The PDK used here is IHP SG13G2 with a modified .lib file: the timing, capacitance and power values were changed, while the .lef, .gds and wire RC files are unchanged. All results below are for the modified .lib, and differ from what the original PDK gives.

$ cat src/rtl/sound_cmd_player_if.sv
// rtl/sound_cmd_player_if.sv - command/mute in, piezo drive and status out
interface sound_cmd_player_if;
  logic [1:0] i_Sound_Cmd;
  logic       i_Mute;
  logic       o_Piezo;
  logic       o_Busy;
  logic [1:0] o_Playing_Cmd;

  modport master (
    output i_Sound_Cmd, i_Mute,
    input  o_Piezo, o_Busy, o_Playing_Cmd
  );

  modport slave (
    input  i_Sound_Cmd, i_Mute,
    output o_Piezo, o_Busy, o_Playing_Cmd
  );
endinterface

$ cat src/rtl/sound_cmd_player.sv
// rtl/sound_cmd_player.sv - turns one-cycle sound commands into timed piezo tone sequences
module sound_cmd_player #(
  parameter int unsigned NOTE_CYC     = 4_000_000,
  parameter int unsigned HP_PERFECT_A = 23_878,
  parameter int unsigned HP_PERFECT_B = 18_953,
  parameter int unsigned HP_GOOD      = 31_888,
  parameter int unsigned HP_MISS      = 125_000
) (
  input  logic i_Clk,
  input  logic i_Rst,
  sound_cmd_player_if.slave bus
);

  typedef enum logic [1:0] {IDLE, NOTE1, NOTE2} state_t;

  localparam logic [1:0]  CMD_PERFECT = 2'd1;
  localparam logic [1:0]  CMD_MISS    = 2'd3;
  localparam logic [31:0] LEN_NOTE    = 32'(NOTE_CYC);
  localparam logic [31:0] LEN_MISS    = 32'(2 * NOTE_CYC);

  state_t      state, state_nxt;
  logic [1:0]  cmd_q, cmd_nxt;
  logic [19:0] tone_cnt, tone_nxt;
  logic [31:0] dur_cnt, dur_nxt;
  logic        square, sq_nxt;
  logic        piezo_q, piezo_nxt;
  logic        accept, note_end;
  logic [19:0] hp_cur;
  logic [31:0] len_cur;

  // miss outranks perfect, perfect outranks good
  function automatic logic [1:0] prio(input logic [1:0] c);
    case (c)
      2'd3:    prio = 2'd3;
      2'd1:    prio = 2'd2;
      2'd2:    prio = 2'd1;
      default: prio = 2'd0;
    endcase
  endfunction

  always_ff @(posedge i_Clk) begin
    if (i_Rst) begin
      state    <= IDLE;
      cmd_q    <= 2'd0;
      tone_cnt <= '0;
      dur_cnt  <= '0;
      square   <= 1'b0;
      piezo_q  <= 1'b0;
    end else begin
      state    <= state_nxt;
      cmd_q    <= cmd_nxt;
      tone_cnt <= tone_nxt;
      dur_cnt  <= dur_nxt;
      square   <= sq_nxt;
      piezo_q  <= piezo_nxt;
    end
  end

  always_comb begin
    state_nxt = state;
    cmd_nxt   = cmd_q;
    len_cur   = (cmd_q == CMD_MISS) ? LEN_MISS : LEN_NOTE;
    accept    = (bus.i_Sound_Cmd != 2'd0) &&
                ((state == IDLE) || (prio(bus.i_Sound_Cmd) >= prio(cmd_q)));
    note_end  = (state != IDLE) && (dur_cnt == len_cur - 32'd1);
    if (accept) begin
      state_nxt = NOTE1;
      cmd_nxt   = bus.i_Sound_Cmd;
    end else if (note_end) begin
      if (state == NOTE1 && cmd_q == CMD_PERFECT) begin
        state_nxt = NOTE2;
      end else begin
        state_nxt = IDLE;
        cmd_nxt   = 2'd0;
      end
    end
  end

  always_comb begin
    tone_nxt = '0;
    dur_nxt  = '0;
    sq_nxt   = 1'b0;
    case (state)
      NOTE2: hp_cur = 20'(HP_PERFECT_B);
      NOTE1: begin
        case (cmd_q)
          2'd1:    hp_cur = 20'(HP_PERFECT_A);
          2'd3:    hp_cur = 20'(HP_MISS);
          default: hp_cur = 20'(HP_GOOD);
        endcase
      end
      default: hp_cur = 20'(HP_GOOD);
    endcase
    // note boundaries and (re)starts clear everything, swallowing any toggle due then
    if (!accept && !note_end && state != IDLE) begin
      dur_nxt = dur_cnt + 32'd1;
      if (tone_cnt == hp_cur - 20'd1) begin
        tone_nxt = '0;
        sq_nxt   = ~square;
      end else begin
        tone_nxt = tone_cnt + 20'd1;
        sq_nxt   = square;
      end
    end
    piezo_nxt = sq_nxt & ~bus.i_Mute;
  end

  assign bus.o_Piezo       = piezo_q;
  assign bus.o_Busy        = (state != IDLE);
  assign bus.o_Playing_Cmd = cmd_q;

endmodule

$ cat src/flat_wrapper.sv
// flat-port wrapper written by rule: the top's interface ports become plain ports
module sound_cmd_player_flat 
#(
  parameter int unsigned NOTE_CYC     = 4_000_000,
  parameter int unsigned HP_PERFECT_A = 23_878,
  parameter int unsigned HP_PERFECT_B = 18_953,
  parameter int unsigned HP_GOOD      = 31_888,
  parameter int unsigned HP_MISS      = 125_000
)
  (i_Clk, i_Rst, bus_i_Sound_Cmd, bus_i_Mute, bus_o_Piezo, bus_o_Busy, bus_o_Playing_Cmd);
  sound_cmd_player_if bus_i ();
  input  logic i_Clk;
  input  logic i_Rst;
  input wire logic [$bits(bus_i.i_Sound_Cmd)-1:0] bus_i_Sound_Cmd;
  input wire logic [$bits(bus_i.i_Mute)-1:0] bus_i_Mute;
  output wire logic [$bits(bus_i.o_Piezo)-1:0] bus_o_Piezo;
  output wire logic [$bits(bus_i.o_Busy)-1:0] bus_o_Busy;
  output wire logic [$bits(bus_i.o_Playing_Cmd)-1:0] bus_o_Playing_Cmd;
  assign bus_i.i_Sound_Cmd = bus_i_Sound_Cmd;
  assign bus_i.i_Mute = bus_i_Mute;
  assign bus_o_Piezo = bus_i.o_Piezo;
  assign bus_o_Busy = bus_i.o_Busy;
  assign bus_o_Playing_Cmd = bus_i.o_Playing_Cmd;
  sound_cmd_player #(.NOTE_CYC(NOTE_CYC), .HP_PERFECT_A(HP_PERFECT_A), .HP_PERFECT_B(HP_PERFECT_B), .HP_GOOD(HP_GOOD), .HP_MISS(HP_MISS)) u_core (.i_Clk(i_Clk), .i_Rst(i_Rst), .bus(bus_i));
endmodule
$ cat config.mk
export PLATFORM = ihp-sg13g2
export DESIGN_NAME = sound_cmd_player_flat
export DESIGN_NICKNAME = d
export VERILOG_FILES = /design/src/rtl/sound_cmd_player_if.sv /design/src/rtl/sound_cmd_player.sv /design/src/flat_wrapper.sv
export SDC_FILE = /design/constraint.sdc
export NUM_CORES = 1
export LEC_CHECK = 0
export ABC_AREA = 1
export ABC_CLOCK_PERIOD_IN_PS = 1350
export BUFFER_PORTS_ARGS = -buffer_cell sg13g2_buf_2
export CAP_MARGIN = 25
export CORE_ASPECT_RATIO = 2
export CORE_MARGIN = 18
export CORE_UTILIZATION = 35
export CTS_BUF_LIST = sg13g2_buf_2 sg13g2_buf_4 sg13g2_buf_8
export DETAILED_ROUTE_END_ITERATION = 12
export LIB_FILES = /design/modified/sg13g2_stdcell_typ_1p20V_25C.lib
export SLEW_MARGIN = 20
export SYNTH_ARGS = -nofsm -noshare
export SYNTH_HDL_FRONTEND = slang
export SYNTH_SLANG_ARGS = --single-unit
$ cat constraint.sdc
create_clock -name i_Clk -period 1.35 [get_ports i_Clk]
set_clock_uncertainty 0.1 [all_clocks]
set_input_delay 0.2025 -clock i_Clk [delete_from_list [all_inputs] [get_ports i_Clk]]
set_output_delay 0.2025 -clock i_Clk [all_outputs]
set_load 0.01 [all_outputs]
$ cat ihp-sg13g2_excerpts/config.mk
# Some lines of ihp-sg13g2/config.mk
# A value set with ?= is a default, which the design's own settings replace.
export DONT_USE_CELLS += \
sg13g2_lgcp_1 \
sg13g2_sighold \
sg13g2_slgcp_1 \
sg13g2_dfrbp_2
export IO_PLACER_V ?= Metal2
export IO_PLACER_H ?= Metal3
export MIN_ROUTING_LAYER    ?= Metal2
export MAX_ROUTING_LAYER    ?= Metal5
$ cat ihp-sg13g2_excerpts/tech.lef
# Some lines of ihp-sg13g2/lef/sg13g2_tech.lef
LAYER Metal1
  TYPE ROUTING ;
  DIRECTION HORIZONTAL ;
  PITCH 0.42 ;
  WIDTH 0.16 ;
END Metal1
LAYER Metal2
  TYPE ROUTING ;
  DIRECTION VERTICAL ;
  PITCH 0.48 ;
  WIDTH 0.20 ;
END Metal2
LAYER Metal3
  TYPE ROUTING ;
  DIRECTION HORIZONTAL ;
  PITCH 0.42 ;
  WIDTH 0.20 ;
END Metal3
LAYER Metal4
  TYPE ROUTING ;
  DIRECTION VERTICAL ;
  PITCH 0.48 ;
  WIDTH 0.20 ;
END Metal4
LAYER Metal5
  TYPE ROUTING ;
  DIRECTION HORIZONTAL ;
  PITCH 0.42 ;
  WIDTH 0.20 ;
END Metal5
# Some lines of ihp-sg13g2/lef/sg13g2_stdcell.lef
SITE CoreSite
  CLASS CORE ;
  SIZE 0.48 BY 3.78 ;
END CoreSite
$ cat ihp-sg13g2_excerpts/setRC.tcl
# Some lines of ihp-sg13g2/setRC.tcl
# kohm/um and pF/um, for estimates until the routed wires are extracted.
set_layer_rc -layer Metal2 -resistance 2.53519E-03 -capacitance 1.69121E-04
set_layer_rc -layer Metal3 -resistance 1.54329E-03 -capacitance 1.82832E-04
set_layer_rc -layer Metal4 -resistance 6.31424E-04 -capacitance 1.66454E-04
set_layer_rc -layer Metal5 -resistance 6.84051E-04 -capacitance 8.57431E-05
set_wire_rc -signal -resistance 2.07259E-03 -capacitance 1.73072E-04
set_wire_rc -clock -resistance 2.48603E-03 -capacitance 1.44812E-04
$ cat ihp-sg13g2_excerpts/modified/cells.lib
/* modified .lib (not the original values) */
/* An excerpt, not the whole library; the values are the modified ones that the flow read. It holds,
   for a selection of cell families, the type with the most total area after synthesis of the first
   run. It also covers part of the worst setup path after synthesis of the first run. Delay tables
   are given for some arcs of that path, cut to the rows and columns near its slews and loads.
   Further tables are examples, with their first few index points only. Everything else is left out.
   */
/* /design/modified/sg13g2_stdcell_typ_1p20V_25C.lib (modified) */
library (sg13g2_stdcell_typ_1p20V_25C) {
  delay_model : table_lookup;
  capacitive_load_unit (1,pf);
  leakage_power_unit : "1pW";
  time_unit : "1ns";
  voltage_unit : "1V";
  nom_voltage : 1.2;
  power_lut_template (POWER_7x7ds1) {
    variable_1 : input_transition_time;
    variable_2 : total_output_net_capacitance;
  }
  lu_table_template (TIMING_DELAY_7x7ds1) {
    variable_1 : input_net_transition;
    variable_2 : total_output_net_capacitance;
  }
  power_lut_template (passive_POWER_7x1ds1) {
    variable_1 : input_transition_time;
  }
  cell (sg13g2_a21oi_1) {
    area : 9.072;
    cell_leakage_power : 80.1339;
    pin (Y) {
      direction : "output";
      function : "!((A1*A2)+B1)";
      timing () {
        related_pin : "A1";
        timing_sense : negative_unate;
        timing_type : combinational;
        cell_rise (TIMING_DELAY_7x7ds1) {
          index_1 ("0.0186, 0.0966, 0.174");
          index_2 ("0.001, 0.0234");
          values ( \
            "0.0567613, 0.216231", \
            "0.0879038, 0.255506", \
            "0.104951, 0.288527" \
          );
        }
      }
    }
    pin (A1) {
      direction : "input";
      capacitance : 0.00283308;
    }
    pin (A2) {
      direction : "input";
      capacitance : 0.00286652;
    }
    pin (B1) {
      direction : "input";
      capacitance : 0.00270559;
    }
  }
  cell (sg13g2_and2_1) {
    area : 9.072;
    cell_leakage_power : 104.584;
    pin (X) {
      direction : "output";
      function : "(A*B)";
      timing () {
        related_pin : "A";
        timing_sense : positive_unate;
        timing_type : combinational;
        cell_rise (TIMING_DELAY_7x7ds1) {
          index_1 ("0.0186, 0.0966, 0.174");
          index_2 ("0.001, 0.0234, 0.039");
          values ( \
            "0.053038, 0.108066, 0.143028", \
            "0.0787898, 0.134596, 0.169498", \
            "0.0956888, 0.152156, 0.187238" \
          );
        }
      }
    }
    pin (A) {
      direction : "input";
      capacitance : 0.00264426;
    }
    pin (B) {
      direction : "input";
      capacitance : 0.00263756;
    }
  }
  cell (sg13g2_buf_1) {
    area : 7.2576;
    cell_leakage_power : 102.595;
    pin (X) {
      direction : "output";
      function : "A";
      timing () {
        related_pin : "A";
        timing_sense : positive_unate;
        timing_type : combinational;
        cell_rise (TIMING_DELAY_7x7ds1) {
          index_1 ("0.0186, 0.0966, 0.174");
          index_2 ("0.001, 0.0234");
          values ( \
            "0.0501979, 0.116468", \
            "0.083804, 0.15072", \
            "0.104826, 0.172487" \
          );
        }
      }
    }
    pin (A) {
      direction : "input";
      capacitance : 0.00224076;
    }
  }
  cell (sg13g2_dfrbpq_1) {
    area : 48.9888;
    cell_leakage_power : 576.883;
    pin (Q) {
      direction : "output";
      function : "IQ";
      timing () {
        related_pin : "CLK";
        timing_sense : non_unate;
        timing_type : rising_edge;
        cell_rise (TIMING_DELAY_7x7ds1) {
          index_1 ("0.0186, 0.0966");
          index_2 ("0.001, 0.0234");
          values ( \
            "0.146933, 0.208263", \
            "0.18225, 0.24412" \
          );
        }
      }
    }
    pin (CLK) {
      direction : "input";
      capacitance : 0.00276968;
      internal_power () {
        rise_power (passive_POWER_7x1ds1) {
          index_1 ("0.0186, 0.0966");
          values ( \
            "0.0106049, 0.0102341" \
          );
        }
      }
    }
    pin (D) {
      direction : "input";
      capacitance : 0.00141962;
    }
    pin (RESET_B) {
      direction : "input";
      capacitance : 0.00508666;
    }
    ff (IQ,IQN) {
      clear : "RESET_B'";
      clocked_on : "CLK";
      next_state : "D";
    }
  }
  cell (sg13g2_inv_1) {
    area : 5.4432;
    cell_leakage_power : 40.9521;
    pin (Y) {
      direction : "output";
      function : "!(A)";
      timing () {
        related_pin : "A";
        timing_sense : negative_unate;
        timing_type : combinational;
        cell_rise (TIMING_DELAY_7x7ds1) {
          index_1 ("0.0186, 0.0966");
          index_2 ("0.001, 0.0234");
          values ( \
            "0.0195365, 0.0806521", \
            "0.0378417, 0.12101" \
          );
        }
      }
      internal_power () {
        related_pin : "A";
        rise_power (POWER_7x7ds1) {
          index_1 ("0.0186, 0.0966, 0.174");
          index_2 ("0.001, 0.0234, 0.039");
          values ( \
            "0.00126025, 0.0016206, 0.00161564", \
            "0.00125987, 0.00142001, 0.00148363", \
            "0.00141216, 0.00137377, 0.00141221" \
          );
        }
      }
    }
    pin (A) {
      direction : "input";
      capacitance : 0.00272408;
    }
  }
  cell (sg13g2_nand2_1) {
    area : 7.2576;
    cell_leakage_power : 59.3093;
    pin (Y) {
      direction : "output";
      function : "!(A*B)";
      timing () {
        related_pin : "A";
        timing_sense : negative_unate;
        timing_type : combinational;
        cell_rise (TIMING_DELAY_7x7ds1) {
          index_1 ("0.0186, 0.0966");
          index_2 ("0.001, 0.0234, 0.039");
          values ( \
            "0.0193103, 0.0738313, 0.110582", \
            "0.0371498, 0.110086, 0.148147" \
          );
        }
        cell_fall (TIMING_DELAY_7x7ds1) {
          index_1 ("0.0186, 0.0966");
          index_2 ("0.001, 0.0234, 0.039");
          values ( \
            "0.0256269, 0.105521, 0.159701", \
            "0.0449915, 0.140759, 0.19565" \
          );
        }
      }
    }
    pin (A) {
      direction : "input";
      capacitance : 0.00245304;
    }
    pin (B) {
      direction : "input";
      capacitance : 0.0025314;
    }
  }
  cell (sg13g2_nand2_2) {
    area : 10.8864;
    pin (Y) {
      direction : "output";
      function : "!(A*B)";
      timing () {
        related_pin : "A";
        timing_sense : negative_unate;
        timing_type : combinational;
        cell_fall (TIMING_DELAY_7x7ds1) {
          index_1 ("0.0186, 0.0966, 0.174");
          index_2 ("0.001, 0.0468, 0.078");
          values ( \
            "0.0235951, 0.109214, 0.165737", \
            "0.0413646, 0.144402, 0.201612", \
            "0.0513905, 0.174967, 0.235686" \
          );
        }
      }
    }
    pin (A) {
      direction : "input";
      capacitance : 0.00475288;
    }
    pin (B) {
      direction : "input";
      capacitance : 0.00485616;
    }
  }
  cell (sg13g2_nand4_1) {
    area : 10.8864;
    pin (Y) {
      direction : "output";
      function : "!(A*B*C*D)";
      timing () {
        related_pin : "A";
        timing_sense : negative_unate;
        timing_type : combinational;
        cell_fall (TIMING_DELAY_7x7ds1) {
          index_1 ("0.0186, 0.0966");
          index_2 ("0.001, 0.0234, 0.039");
          values ( \
            "0.0485709, 0.200778, 0.304908", \
            "0.0707912, 0.229076, 0.333595" \
          );
        }
      }
    }
    pin (A) {
      direction : "input";
      capacitance : 0.00244038;
    }
    pin (B) {
      direction : "input";
      capacitance : 0.00255879;
    }
    pin (C) {
      direction : "input";
      capacitance : 0.00257471;
    }
    pin (D) {
      direction : "input";
      capacitance : 0.00254944;
    }
  }
  cell (sg13g2_nor2_1) {
    area : 7.2576;
    cell_leakage_power : 116.093;
    pin (Y) {
      direction : "output";
      function : "!(A+B)";
      internal_power () {
        related_pin : "B";
        rise_power (POWER_7x7ds1) {
          index_1 ("0.0186, 0.0966, 0.174");
          index_2 ("0.001, 0.0234");
          values ( \
            "0.00150292, 0.00178403", \
            "0.00144679, 0.0016136", \
            "0.00155047, 0.00159872" \
          );
        }
      }
    }
    pin (A) {
      direction : "input";
      capacitance : 0.00258458;
    }
    pin (B) {
      direction : "input";
      capacitance : 0.0024812;
    }
  }
  cell (sg13g2_nor2b_1) {
    area : 9.072;
    pin (Y) {
      direction : "output";
      function : "!(A+!B_N)";
      timing () {
        related_pin : "A";
        timing_sense : negative_unate;
        timing_type : combinational;
        cell_rise (TIMING_DELAY_7x7ds1) {
          index_1 ("0.0186, 0.0966, 0.174");
          index_2 ("0.001, 0.0234, 0.039");
          values ( \
            "0.0279044, 0.13279, 0.204022", \
            "0.0460207, 0.160654, 0.231978", \
            "0.0557869, 0.187074, 0.259522" \
          );
        }
      }
    }
    pin (A) {
      direction : "input";
      capacitance : 0.00248496;
    }
    pin (B_N) {
      direction : "input";
      capacitance : 0.00192604;
    }
  }
  cell (sg13g2_nor3_2) {
    area : 16.3296;
    pin (Y) {
      direction : "output";
      function : "!(A+B+C)";
      timing () {
        related_pin : "C";
        timing_sense : negative_unate;
        timing_type : combinational;
        cell_rise (TIMING_DELAY_7x7ds1) {
          index_1 ("0.0186, 0.0966, 0.174, 0.3294");
          index_2 ("0.001, 0.0468");
          values ( \
            "0.0365753, 0.200286", \
            "0.0549266, 0.223443", \
            "0.066195, 0.247624", \
            "0.0816765, 0.294518" \
          );
        }
      }
    }
    pin (A) {
      direction : "input";
      capacitance : 0.00489574;
    }
    pin (B) {
      direction : "input";
      capacitance : 0.00488903;
    }
    pin (C) {
      direction : "input";
      capacitance : 0.00473607;
    }
  }
  cell (sg13g2_o21ai_1) {
    area : 9.072;
    cell_leakage_power : 129.173;
    pin (Y) {
      direction : "output";
      function : "!((A1+A2)*B1)";
      timing () {
        related_pin : "A1";
        timing_sense : negative_unate;
        timing_type : combinational;
        cell_rise (TIMING_DELAY_7x7ds1) {
          index_1 ("0.0186, 0.0966");
          index_2 ("0.001, 0.0234, 0.039");
          values ( \
            "0.0768677, 0.257171, 0.380632", \
            "0.109651, 0.294437, 0.418223" \
          );
        }
      }
    }
    pin (A1) {
      direction : "input";
      capacitance : 0.0034727;
    }
    pin (A2) {
      direction : "input";
      capacitance : 0.00344082;
    }
    pin (B1) {
      direction : "input";
      capacitance : 0.00330592;
    }
  }
  cell (sg13g2_tiehi) {
    area : 7.2576;
    cell_leakage_power : 69.0987;
    pin (L_HI) {
      direction : "output";
      function : "1";
    }
  }
  cell (sg13g2_xnor2_1) {
    area : 14.5152;
    cell_leakage_power : 194.767;
    pin (Y) {
      direction : "output";
      function : "!(A^B)";
      timing () {
        related_pin : "A";
        timing_sense : non_unate;
        timing_type : combinational;
        cell_rise (TIMING_DELAY_7x7ds1) {
          index_1 ("0.0186, 0.0966, 0.174");
          index_2 ("0.001, 0.0234, 0.039");
          values ( \
            "0.0473246, 0.162181, 0.240422", \
            "0.0712859, 0.190167, 0.268725", \
            "0.0861711, 0.214339, 0.293575" \
          );
        }
      }
    }
    pin (A) {
      direction : "input";
      capacitance : 0.00399147;
    }
    pin (B) {
      direction : "input";
      capacitance : 0.0036127;
    }
  }
}
Results with the modified .lib:
The excerpt's cells in the synthesized netlist of the first run:

Cells by type
* dfrbpq_1: count 58, area of all instances 2841.4 µm²
* nor2_1: count 83, area of all instances 602.4 µm²
* inv_1: count 58, area of all instances 315.7 µm²
* nand2_1: count 27, area of all instances 196.0 µm²
* nand4_1: count 11, area of all instances 119.8 µm²
* a21oi_1: count 10, area of all instances 90.7 µm²
* nor3_2: count 5, area of all instances 81.6 µm²
* nor2b_1: count 6, area of all instances 54.4 µm²
* o21ai_1: count 5, area of all instances 45.4 µm²
* buf_1: count 5, area of all instances 36.3 µm²
* xnor2_1: count 2, area of all instances 29.0 µm²
* and2_1: count 3, area of all instances 27.2 µm²
* nand2_2: count 2, area of all instances 21.8 µm²
* tiehi: count 1, area of all instances 7.3 µm²
* types not in the excerpt (12): count 83, area of all instances 829.2 µm²
* total: count 359, area of all instances 5298.0 µm²

Worst setup path after synthesis of the first run, arc by arc:

No wires, ideal clock.

* kind: register to register
* clock arrival at the launching flip-flop: 0.0000 ns

Arcs
* dfrbpq_1: arc CLK -> Q, edges rise -> rise, slew at the input 0.0000 ns, fanout 3, load capacitance 0.0100 pF, arc delay 0.1630 ns
* nand2_2: arc A -> Y, edges rise -> fall, slew at the input 0.0484 ns, fanout 3, load capacitance 0.0097 pF, arc delay 0.0479 ns
* nor3_2: arc C -> Y, edges fall -> rise, slew at the input 0.0391 ns, fanout 4, load capacitance 0.0100 pF, arc delay 0.0739 ns
* nand4_1: arc A -> Y, edges rise -> fall, slew at the input 0.0797 ns, fanout 3, load capacitance 0.0097 pF, arc delay 0.1268 ns
* nor3_2: arc C -> Y, edges fall -> rise, slew at the input 0.1250 ns, fanout 4, load capacitance 0.0100 pF, arc delay 0.0932 ns
* nand4_1: arc A -> Y, edges rise -> fall, slew at the input 0.0892 ns, fanout 3, load capacitance 0.0097 pF, arc delay 0.1298 ns
* nor3_2: arc C -> Y, edges fall -> rise, slew at the input 0.1258 ns, fanout 4, load capacitance 0.0103 pF, arc delay 0.0946 ns
* nand4_1: arc A -> Y, edges rise -> fall, slew at the input 0.0907 ns, fanout 5, load capacitance 0.0188 pF, arc delay 0.1949 ns
* nor3_2: arc C -> Y, edges fall -> rise, slew at the input 0.2033 ns, fanout 4, load capacitance 0.0100 pF, arc delay 0.1058 ns
* nand3_1: arc A -> Y, edges rise -> fall, slew at the input 0.0976 ns, fanout 2, load capacitance 0.0048 pF, arc delay 0.0807 ns
* nand2_1: arc A -> Y, edges fall -> rise, slew at the input 0.0653 ns, fanout 1, load capacitance 0.0025 pF, arc delay 0.0343 ns
* nand2_1: arc A -> Y, edges rise -> fall, slew at the input 0.0258 ns, fanout 1, load capacitance 0.0024 pF, arc delay 0.0326 ns
* nor2b_1: arc A -> Y, edges fall -> rise, slew at the input 0.0271 ns, fanout 1, load capacitance 0.0014 pF, arc delay 0.0318 ns

* arrival time: 1.2093 ns
* data required time: 1.1395 ns
* setup slack: -0.0698 ns

Results with the modified .lib:
==> metrics, run 1 <==
status finished with violations; failing checks max-fanout violations, negative setup slack; Global Route Usage Sum 0.05339; Nets 522; vias 2650; top cell type by total area after synthesis dfrbpq_1; Mapped Avg Cell Area 14.76 um2; Bufs and invs on worst path 2; FF-to-FF setup slack -0.07 ns; number of max-cap violations 0; htree depth 4; Final Max Tran Viols 0; layout overhead on the synthesized area 36.27%; crit path time final 1.421 ns; Distinct cells, synth 26; Place WS -0.07670 ns; routability cong. 0.4556; # rows 45; CTS clk-pin slew, worst paths 0.03 ns; actual slew at the worst max-slew pin 0.1628 ns; n_diodes 0; Clock Latency Late Sink 0.23 ns; Slowest-stage cell, CP dfrbpq_2; IO Pins 9; register bit total from synthesis 58; Hold Violations, Final 0; Well Taps 0; delay-heaviest family, CP simple AND/OR/NAND/NOR gates; crit start category flip-flop; Final Setup Violations 10; critical path peak fanout 4; Root Buffer buf_8; max-fanout violation count 1; drt via density 5.086; drt first-iter violations 160; initial antenna violation count 0; DP HPWL 7101 um; Initial Util 0.3605; RSZ-0062 raised after global routing true; Final WS setup -0.07150 ns; total global routing overflow 0; first-pass GRT wire length 15360 um; Sink Count 58; Port Buf Inserts 8; critical path class reg -> reg; clk buf depth 2; non-filler cells, final 521; post-route clock period utilization 1.053; height of the die 210.0 um; CP endpoint kind flip-flop; WL final 9614 um; Synth Warn # 1; Slew headroom 0.9351; Placeable Area 0.01470 mm2; Most common cell on crit path nor3_2; Avg WL per Cell 18.45 um; vias in the first global route 2599; Seq/Total Area, Yosys 0.5363; cts bufs inserted 17; largest net degree at the start of global routing 17; area fraction of the dominant cell type after synthesis 0.5363; LEAKAGE 576.6 nW; DRC viols 0; ANT nets after route 0; Arr. time, crit path 1.44 ns; Pre-antenna DRT Iters 4; Synth Instances 359; Max Freq 703.5 MHz; CP Data Required Time 1.36 ns; die span in x 123.0 um; worst vdd ir 4924 uV; share of layout cells above drive strength 1 0.2476; Hold WC Path Type in -> reg; crit-path cells inv_2, nor3_2, nand4_1, nor3_2, nand4_1, nor3_2, nand4_1, buf_4, nor3_2, nand3_1, nand2_1, nand2_1, nor2b_1; Syn Std Cell Area 0.005298 mm2; Pwr Density 516.3 mW/mm2; worst stage delay on the critical path 0.18 ns; top post-synthesis cells by area dfrbpq_1 (54%), nor2_1 (11%), nor3_1 (9.9%), inv_1 (6.0%), nand2_1 (3.7%); CTS tree done; Die Area 0.02583 mm2; dpl cells 469
==> state kept, by name (all words and copies together), names as in the netlist <==
register                  cells
u_core.bus.o_Playing_Cmd      2
u_core.dur_cnt               32
u_core.state                  2
u_core.bus.o_Piezo            1
u_core.tone_cnt              20
u_core.square                 1
==> report_power, final <==
group / internal [W] / switching, W / total (W)
sequential: 0.00225 / 0.00000503 / 0.00225
clock: 0.000878 / 0.000509 / 0.00139
combinational: 0.0000327 / 0.0000569 / 0.0000897
==> placed cells by master, fill, tap and decap left out, drive strengths merged <==
cell         synthesis  routed
dfrbpq              58      58
a21o                 1       1
nand3b               1       1
a21oi               10      10
nor4                 9       9
inv                 59      65
nor2                84      84
o21ai                5       5
nor2b                9       9
dlygate4sd3          0       1
nand2b               4       4
and3                 1       1
and2                 3       3
nand2               29      29
buf                  5     103
xnor2                2       2
nand4               11      11
nor3                63      63
nand3                4       4
tiehi                1      58
==> stage by stage <==
step	instance area (um2)	total power (W)	TNS (ns)	util	hold WS [ns]
after global routing	7220	0.003838	-2.415	0.4912	0.01054
after floorplan	5726	0.002304	-0.3076	-	0.1271
final	7220	0.003727	-0.3727	0.4912	0.02776
after detailed placement	6162	0.002334	-1.547	0.4193	0.1566
after CTS	6828	0.003739	-0.2189	0.4646	0.01697
after global placement	6162	0.002333	-0.2888	0.4193	0.1529
==> metal layers <==
metal / vias to the layer above / routed length, um / GRT usage
Metal1: 1474 / - / -
Metal2: 1104 / 6170 / 0.1637
Metal3: 72 / 2905 / 0.06295
Metal4: 0 / 538 / 0
Metal5: - / 0 / 0
==> final timing paths <==
kind	startpoint	end	cells past startpoint
worst min register to register	u_core.dur_cnt[30]	u_core.dur_cnt[30]	2
worst max-delay path	u_core.dur_cnt[2]	u_core.dur_cnt[31]	13
worst max register to register	u_core.dur_cnt[2]	u_core.dur_cnt[31]	13
worst min-delay path	i_Rst	u_core.bus.o_Playing_Cmd[1]	2
==> cells in the mapped netlist <==
master / number
nor2_1: 83
dfrbpq_1: 58
inv_1: 58
nor3_1: 58
nand2_1: 27
nand4_1: 11
a21oi_1: 10
nor2b_1: 6
nor4_1: 6
buf_1: 5
nor3_2: 5
o21ai_1: 5
nand3_1: 4
and2_1: 3
nand2b_1: 3
nor2b_2: 3
nor4_2: 3
nand2_2: 2
xnor2_1: 2
a21o_1: 1
and3_1: 1
inv_2: 1
nand2b_2: 1
nand3b_1: 1
nor2_2: 1
tiehi: 1
==> cell families after synthesis <==
logic type | synth area share
and+or+nand+nor | 0.3610
buffers and inverters | 0.06781
DFF | 0.5363
AOI/OAI and AO/OA | 0.02808
xor gates and xnor gates | 0.005479
other | 0.001370
==> layout make-up <==
cell class              instances  area, um2
multi-input cells             236       2384
repair buffers                 87      776.6
tie cells                      58      420.9
inverters                      59      344.7
flip-flops and latches         58       2859
fillers                       891       7477
clock inverters                 6      32.66
clock buffers                  17      401.0
==> what timing repair did <==
action / in CTS / in global routing
setup buffers: 18 / 14
endpoints found under the setup margin: 33 / 53
pin swaps: 2 / 7
cloned: 0 / 0
hold buffers: 1 / 0
endpoints found under the hold margin: 1 / 0
gates resized for setup: 17 / 66
Power figures use the tool's default switching activity.
==> run 2: changes to the inputs <==
--- a/config.mk
+++ b/config.mk
@@ -9,12 +9,15 @@
 export ABC_CLOCK_PERIOD_IN_PS = 1350
 export BUFFER_PORTS_ARGS = -buffer_cell sg13g2_buf_2
 export CAP_MARGIN = 25
+export CELL_PAD_IN_SITES_DETAIL_PLACEMENT = 1
+export CELL_PAD_IN_SITES_GLOBAL_PLACEMENT = 1
 export CORE_ASPECT_RATIO = 2
 export CORE_MARGIN = 18
 export CORE_UTILIZATION = 35
 export CTS_BUF_LIST = sg13g2_buf_2 sg13g2_buf_4 sg13g2_buf_8
 export DETAILED_ROUTE_END_ITERATION = 12
 export LIB_FILES = /design/modified/sg13g2_stdcell_typ_1p20V_25C.lib
+export PLACE_DENSITY_LB_ADDON = 0.1
 export SLEW_MARGIN = 20
 export SYNTH_ARGS = -nofsm -noshare
 export SYNTH_HDL_FRONTEND = slang
Results with the modified .lib:
==> metrics, run 2 (synthesis results as in run 1) <==
DRC viols 0 (unchanged); drt via density 4.969 (-2.3%); failing checks max-fanout violations, negative setup slack; most common cell after layout, fill and taps aside buf_1; n_diodes 0 (unchanged); Largest regs u_core.dur_cnt: 32 flops, u_core.tone_cnt: 20 flops; CTS tree done; Largest register FFs 32 (unchanged); clk buf depth 2 (unchanged); Multi-input gate area 0.002448 mm2 (+2.7%); routability cong. 0.4382 (-3.8%); actual slew at the worst max-slew pin 0.1735 ns (+0.01071 ns); Max Freq 675.3 MHz (-4.0%); max-fanout violation count 1 (unchanged); # rows 45 (unchanged); number of max-cap violations 0 (unchanged); Comb pwr share 0.028 (+0.004); cts bufs inserted 17 (unchanged); Fillers 1078 (+21%); LEAKAGE 488.4 nW (-15%); Flop pwr share 0.599 (-0.005); Die Area 0.02583 mm2 (unchanged); share of layout cells above drive strength 1 0.2736 (+0.02595); first-pass GRT wire length 18070 um (+18%); Hold WC Path Type in -> reg; Sink Count 58 (unchanged); CTS clk-pin slew, worst paths 0.03 ns (about the same); vias 2743 (+3.5%); Well Taps 0 (unchanged); initial antenna violation count 0 (unchanged); fin area 0.007535 mm2 (+4.4%); R2R depth 14 (+1); sw frac 0.1572 (+0.004097); Sw Pwr 0.0005901 W (+3.4%); drt first-iter violations 107 (-33%); CP Data Required Time 1.37 ns (about the same); ANT nets after route 0 (unchanged); crit-path cells nand2_2, nor3_2, buf_1, and2_1, nand2_2, nor2b_2, nand2_2, nor4_2, nand2_2, nor4_2, nand2_2, nor4_2, xnor2_1, nor2_1; CP endpoint kind flip-flop; Clock Latency Late Sink 0.23 ns (about the same); Clock Power Share 0.373 (about the same); Global Route Usage Sum 0.06337 (+0.009974); critical path class reg -> reg; RSZ-0062 raised after global routing true; Initial Util 0.3605 (unchanged); Final Max Tran Viols 0 (unchanged); Nets 553 (+5.9%); htree depth 4 (unchanged); Final WS setup -0.1307 ns (-0.05924 ns); IO Pins 9 (unchanged); worst stage delay on the critical path 0.18 ns (about the same); Root Buffer buf_8; crit path time final 1.481 ns (+0.05924 ns); Hold Path Depth 2 (unchanged); Setup TNS Final -0.9149 ns (-0.5422 ns); post-route clock period utilization 1.097 (+0.04388); DP HPWL 8188 um (+15%); register area 0.002856 mm2 (-0.13%); Slowest-stage cell, CP dfrbpq_1; commonest non-fill, non-tap cells in the layout buf_1 (85), nor2_1 (64), tiehi (58), inv_1 (51), dfrbpq_1 (50); Avg WL per Cell 19.91 um (+7.9%); Slew headroom 0.9308 (-0.004270); Most common cell on crit path nand2_2; Hold Violations, Final 0 (unchanged); total global routing overflow 0 (unchanged); Pre-antenna DRT Iters 4 (unchanged); DP Area 0.006334 mm2 (+2.8%); Final Setup Violations 13 (+3); Placeable Area 0.01470 mm2 (unchanged); Internal 0.003163 W (+0.21%); layout overhead on the synthesized area 42.23%; critical path peak fanout 4 (unchanged); die span in x 123.0 um (unchanged); height of the die 210.0 um (unchanged); Arr. time, crit path 1.50 ns (+0.06 ns); Port Buf Inserts 8 (unchanged); status finished with violations; vias in the first global route 2901 (+12%); worst vdd ir 3564 uV (-28%); Pwr Density 498.1 mW/mm2 (-3.5%); crit start category flip-flop; largest net degree at the start of global routing 17 (unchanged); WL final 10990 um (+14%); Biggest register u_core.dur_cnt
==> run 2: power groups by stage <==
stage | Sequential, W | Clock, W | Combinational, W
after CTS | 0.00225 | 0.00144 | 0.0000815
after floorplan | 0.00227 | 0 | 0.0000379
after detailed placement | 0.00226 | 0 | 0.0000766
after global placement | 0.00226 | 0 | 0.0000764
after global routing | 0.00225 | 0.00151 | 0.000119
final | 0.00225 | 0.00140 | 0.000103
==> run 2: cell type report <==
cell class | instances | share of cell area
flip-flops and latches | 58 | 0.3790
multi-input cells | 236 | 0.3248
repair buffers | 118 | 0.1363
tie cells | 58 | 0.05586
clock buffers | 17 | 0.05321
inverters | 59 | 0.04647
clock inverters | 6 | 0.004334
==> run 2: timing repair <==
item / in CTS / in global routing
endpoints found under the hold margin: 1 / 0
resized for setup: 27 / 79
cloned: 0 / 0
setup buffers: 36 / 14
hold buffers: 1 / 0
endpoints found under the setup margin: 55 / 57
pin swaps: 4 / 20
==> run 2: final timing paths <==
| path | start | to | slack [ns] |
|---|---|---|---|
| hold reg to reg | u_core.dur_cnt[30] | u_core.dur_cnt[30] | 0.17 |
| setup / recovery | u_core.tone_cnt[0] | u_core.tone_cnt[19] | -0.13 |
| hold / removal | i_Rst | u_core.bus.o_Playing_Cmd[1] | 0.03 |
| setup reg to reg | u_core.tone_cnt[0] | u_core.tone_cnt[19] | -0.13 |
==> run 2: metal layers <==
layer | global-route usage | vias to the layer above | wire length [um]
Metal5 | 0 | - | 0
Metal1 | - | 1541 | -
Metal2 | 0.2004 | 1172 | 7588
Metal4 | 0 | 0 | 255
Metal3 | 0.07011 | 30 | 3144
==> run 2: worst max-delay path: cells and delay by family, from the launching register on <==
kind	cells	cell delay (ns)
XOR/XNOR	1	0.10
buffers and inverters	1	0.08
flip-flops	1	0.18
AND/OR/NAND/NOR	12	0.92
==> run 2: through the flow <==
stage	util	hold WS [ns]	setup WS (ns)	power (W)	cells
detailed placement	0.4310	0.1611	-0.08622	0.002342	493
global placement	0.4310	0.1550	-0.06059	0.002341	493
CTS	0.4857	0.002609	-0.08104	0.003764	552
global route	0.5127	0.002054	-0.2610	0.003875	552
finish	0.5127	0.02643	-0.1307	0.003753	552
floorplan	-	0.1271	-0.06980	0.002304	416
==> run 3: changes to the inputs <==
--- a/config.mk
+++ b/config.mk
@@ -17,7 +17,7 @@
 export CTS_BUF_LIST = sg13g2_buf_2 sg13g2_buf_4 sg13g2_buf_8
 export DETAILED_ROUTE_END_ITERATION = 12
 export LIB_FILES = /design/modified/sg13g2_stdcell_typ_1p20V_25C.lib
-export PLACE_DENSITY_LB_ADDON = 0.1
+export PLACE_DENSITY = 0.7
 export SLEW_MARGIN = 20
 export SYNTH_ARGS = -nofsm -noshare
 export SYNTH_HDL_FRONTEND = slang
Results with the modified .lib:
==> metrics, run 3 (synthesis results as in run 1) <==
status finished with violations; failing checks max-fanout violations, negative setup slack; Pre-antenna DRT Iters 4 (unchanged); vias 2716 (-0.98%); Nets 524 (-5.2%); Most common cell on crit path nor3_2; ANT nets after route 0 (unchanged); vias in the first global route 2835 (-2.3%); Final WS setup -0.1109 ns (+0.01984 ns); cts bufs inserted 17 (unchanged); delay-heaviest family, CP simple AND/OR/NAND/NOR gates; first-pass GRT wire length 17680 um (-2.2%); Port Buf Inserts 8 (unchanged); Final Max Tran Viols 0 (unchanged); LEAKAGE 516.8 nW (+5.8%); post-route clock period utilization 1.082 (-0.01470); Fillers 1080 (+0.19%); max-fanout violation count 1 (unchanged); hold slack 0.02487 ns (-0.001564 ns); routability cong. 0.4618 (+5.4%); Sink Count 58 (unchanged); Well Taps 0 (unchanged); Die Area 0.02583 mm2 (unchanged); Final Setup Violations 25 (+12); most common cell after layout, fill and taps aside nor2_1; CTS clk-pin slew, worst paths 0.03 ns (about the same); Biggest register u_core.dur_cnt; Slew headroom 0.9307 (about the same); WL final 10740 um (-2.3%); Avg WL per Cell 20.53 um (+3.1%); Hold Violations, Final 0 (unchanged); Max Freq 684.5 MHz (+1.4%); critical path class reg -> reg; layout overhead on the synthesized area 35.10%; Largest regs u_core.dur_cnt: 32 flops, u_core.tone_cnt: 20 flops; Slowest-stage cell, CP dfrbpq_2; Bufs and invs on worst path 2 (+1); RSZ-0062 raised after global routing true; clk buf depth 2 (unchanged); largest net degree at the start of global routing 17 (unchanged); drt first-iter violations 101 (-5.6%); Design Power 0.003742 W (-0.31%); actual slew at the worst max-slew pin 0.1737 ns (+0.0002296 ns); DP HPWL 8139 um (-0.60%); Placeable Area 0.01470 mm2 (unchanged); Clock Latency Late Sink 0.23 ns (about the same); non-filler cells, final 523 (-5.3%); Multi-input gate area 0.002313 mm2 (-5.5%); CP Data Required Time 1.37 ns (about the same); initial antenna violation count 0 (unchanged); commonest non-fill, non-tap cells in the layout nor2_1 (70), buf_1 (63), tiehi (58), inv_1 (55), dfrbpq_1 (52); crit start category flip-flop; DRC viols 0 (unchanged); Largest register FFs 32 (unchanged); Root Buffer buf_8; number of max-cap violations 0 (unchanged); FF-to-FF setup slack -0.11 ns (+0.02 ns); IO Pins 9 (unchanged); Global Route Usage Sum 0.06174 (-0.001624); crit-path cells inv_2, nor3_2, nand4_1, nor3_2, nand4_1, nor3_2, nand4_1, buf_4, nor3_2, nand3_1, nand2_1, nand2_1, nor2b_1; Arr. time, crit path 1.48 ns (-0.02 ns); crit path time final 1.461 ns (-0.01984 ns); Pwr Density 522.8 mW/mm2 (+4.9%); CP endpoint kind flip-flop; register area 0.002852 mm2 (-0.13%); share of layout cells above drive strength 1 0.2218 (-0.05175); dpl cells 474 (-3.9%); worst vdd ir 4723 uV (+33%); height of the die 210.0 um (unchanged); Initial Util 0.3605 (unchanged); htree depth 4 (unchanged); CTS tree done; total global routing overflow 0 (unchanged); # rows 45 (unchanged); Hold WC Path Type in -> reg; drt via density 5.193 (+4.5%); die span in x 123.0 um (unchanged); critical path peak fanout 5 (+1); n_diodes 0 (unchanged); worst stage delay on the critical path 0.18 ns (about the same)
run 3: cell count changes in the layout (fill, tap and decap cells not counted), sizes merged:
cell  change
buf      -29
run 3: what timing repair did:
item / in CTS / in global routing
endpoints found under the setup margin: 53 / 52
setup buffers: 23 / 7
gates cloned: 0 / 0
hold buffers: 1 / 0
pin swaps: 9 / 9
gates resized for setup: 40 / 31
endpoints found under the hold margin: 1 / 0
run 3: power breakdown:
group / internal (W) / total [W] / switching [W]
Clock: 0.000878 / 0.00139 / 0.000515
Sequential: 0.00224 / 0.00225 / 0.00000552
Combinational: 0.0000369 / 0.0000986 / 0.0000616
Total: 0.00316 / 0.00374 / 0.000582
run 3: worst register-to-register path, stage by stage, from the launching register on:
cell,delay [ns]
dfrbpq_2,0.18
inv_2,0.03
nor3_2,0.08
nand4_1,0.12
nor3_2,0.08
nand4_1,0.13
nor3_2,0.09
nand4_1,0.09
buf_4,0.11
nor3_2,0.11
nand3_1,0.10
nand2_1,0.05
nand2_1,0.04
nor2b_1,0.04
run 3: metrics by stage:
step / util / TNS (ns) / area, um2 / setup slack [ns]
floorplan: - / -0.3076 / 5726 / -0.06980
global placement: 0.4223 / -1.528 / 6207 / -0.07251
detailed placement: 0.4223 / -2.947 / 6207 / -0.1511
CTS: 0.4773 / -0.6330 / 7014 / -0.09913
global route: 0.4870 / -4.665 / 7158 / -0.2372
finish: 0.4870 / -0.7897 / 7158 / -0.1109
run 3: layout make-up:
cell class              count  share of cell area
flip-flops and latches     58              0.3985
multi-input cells         236              0.3232
repair buffers             89              0.1110
tie cells                  58             0.05881
clock buffers              17             0.05602
inverters                  59             0.04791
clock inverters             6            0.004563
run 3: layer usage:
metal | routed length [um] | up-vias | share of wire | track usage
Metal1 | - | 1484 | - | -
Metal2 | 7054 | 1183 | 0.66 | 0.1902
Metal3 | 3290 | 47 | 0.31 | 0.06984
Metal4 | 372 | 2 | 0.035 | 0.003042
Metal5 | 21 | - | 0.0020 | 0
run 3: worst paths after layout:
check | end | depth (start not counted) | startpoint
worst max-delay path | u_core.dur_cnt[31] | 13 | u_core.dur_cnt[2]
worst min-delay path | u_core.bus.o_Playing_Cmd[1] | 2 | i_Rst
worst max register to register | u_core.dur_cnt[31] | 13 | u_core.dur_cnt[2]
worst min register to register | u_core.dur_cnt[15] | 2 | u_core.dur_cnt[15]
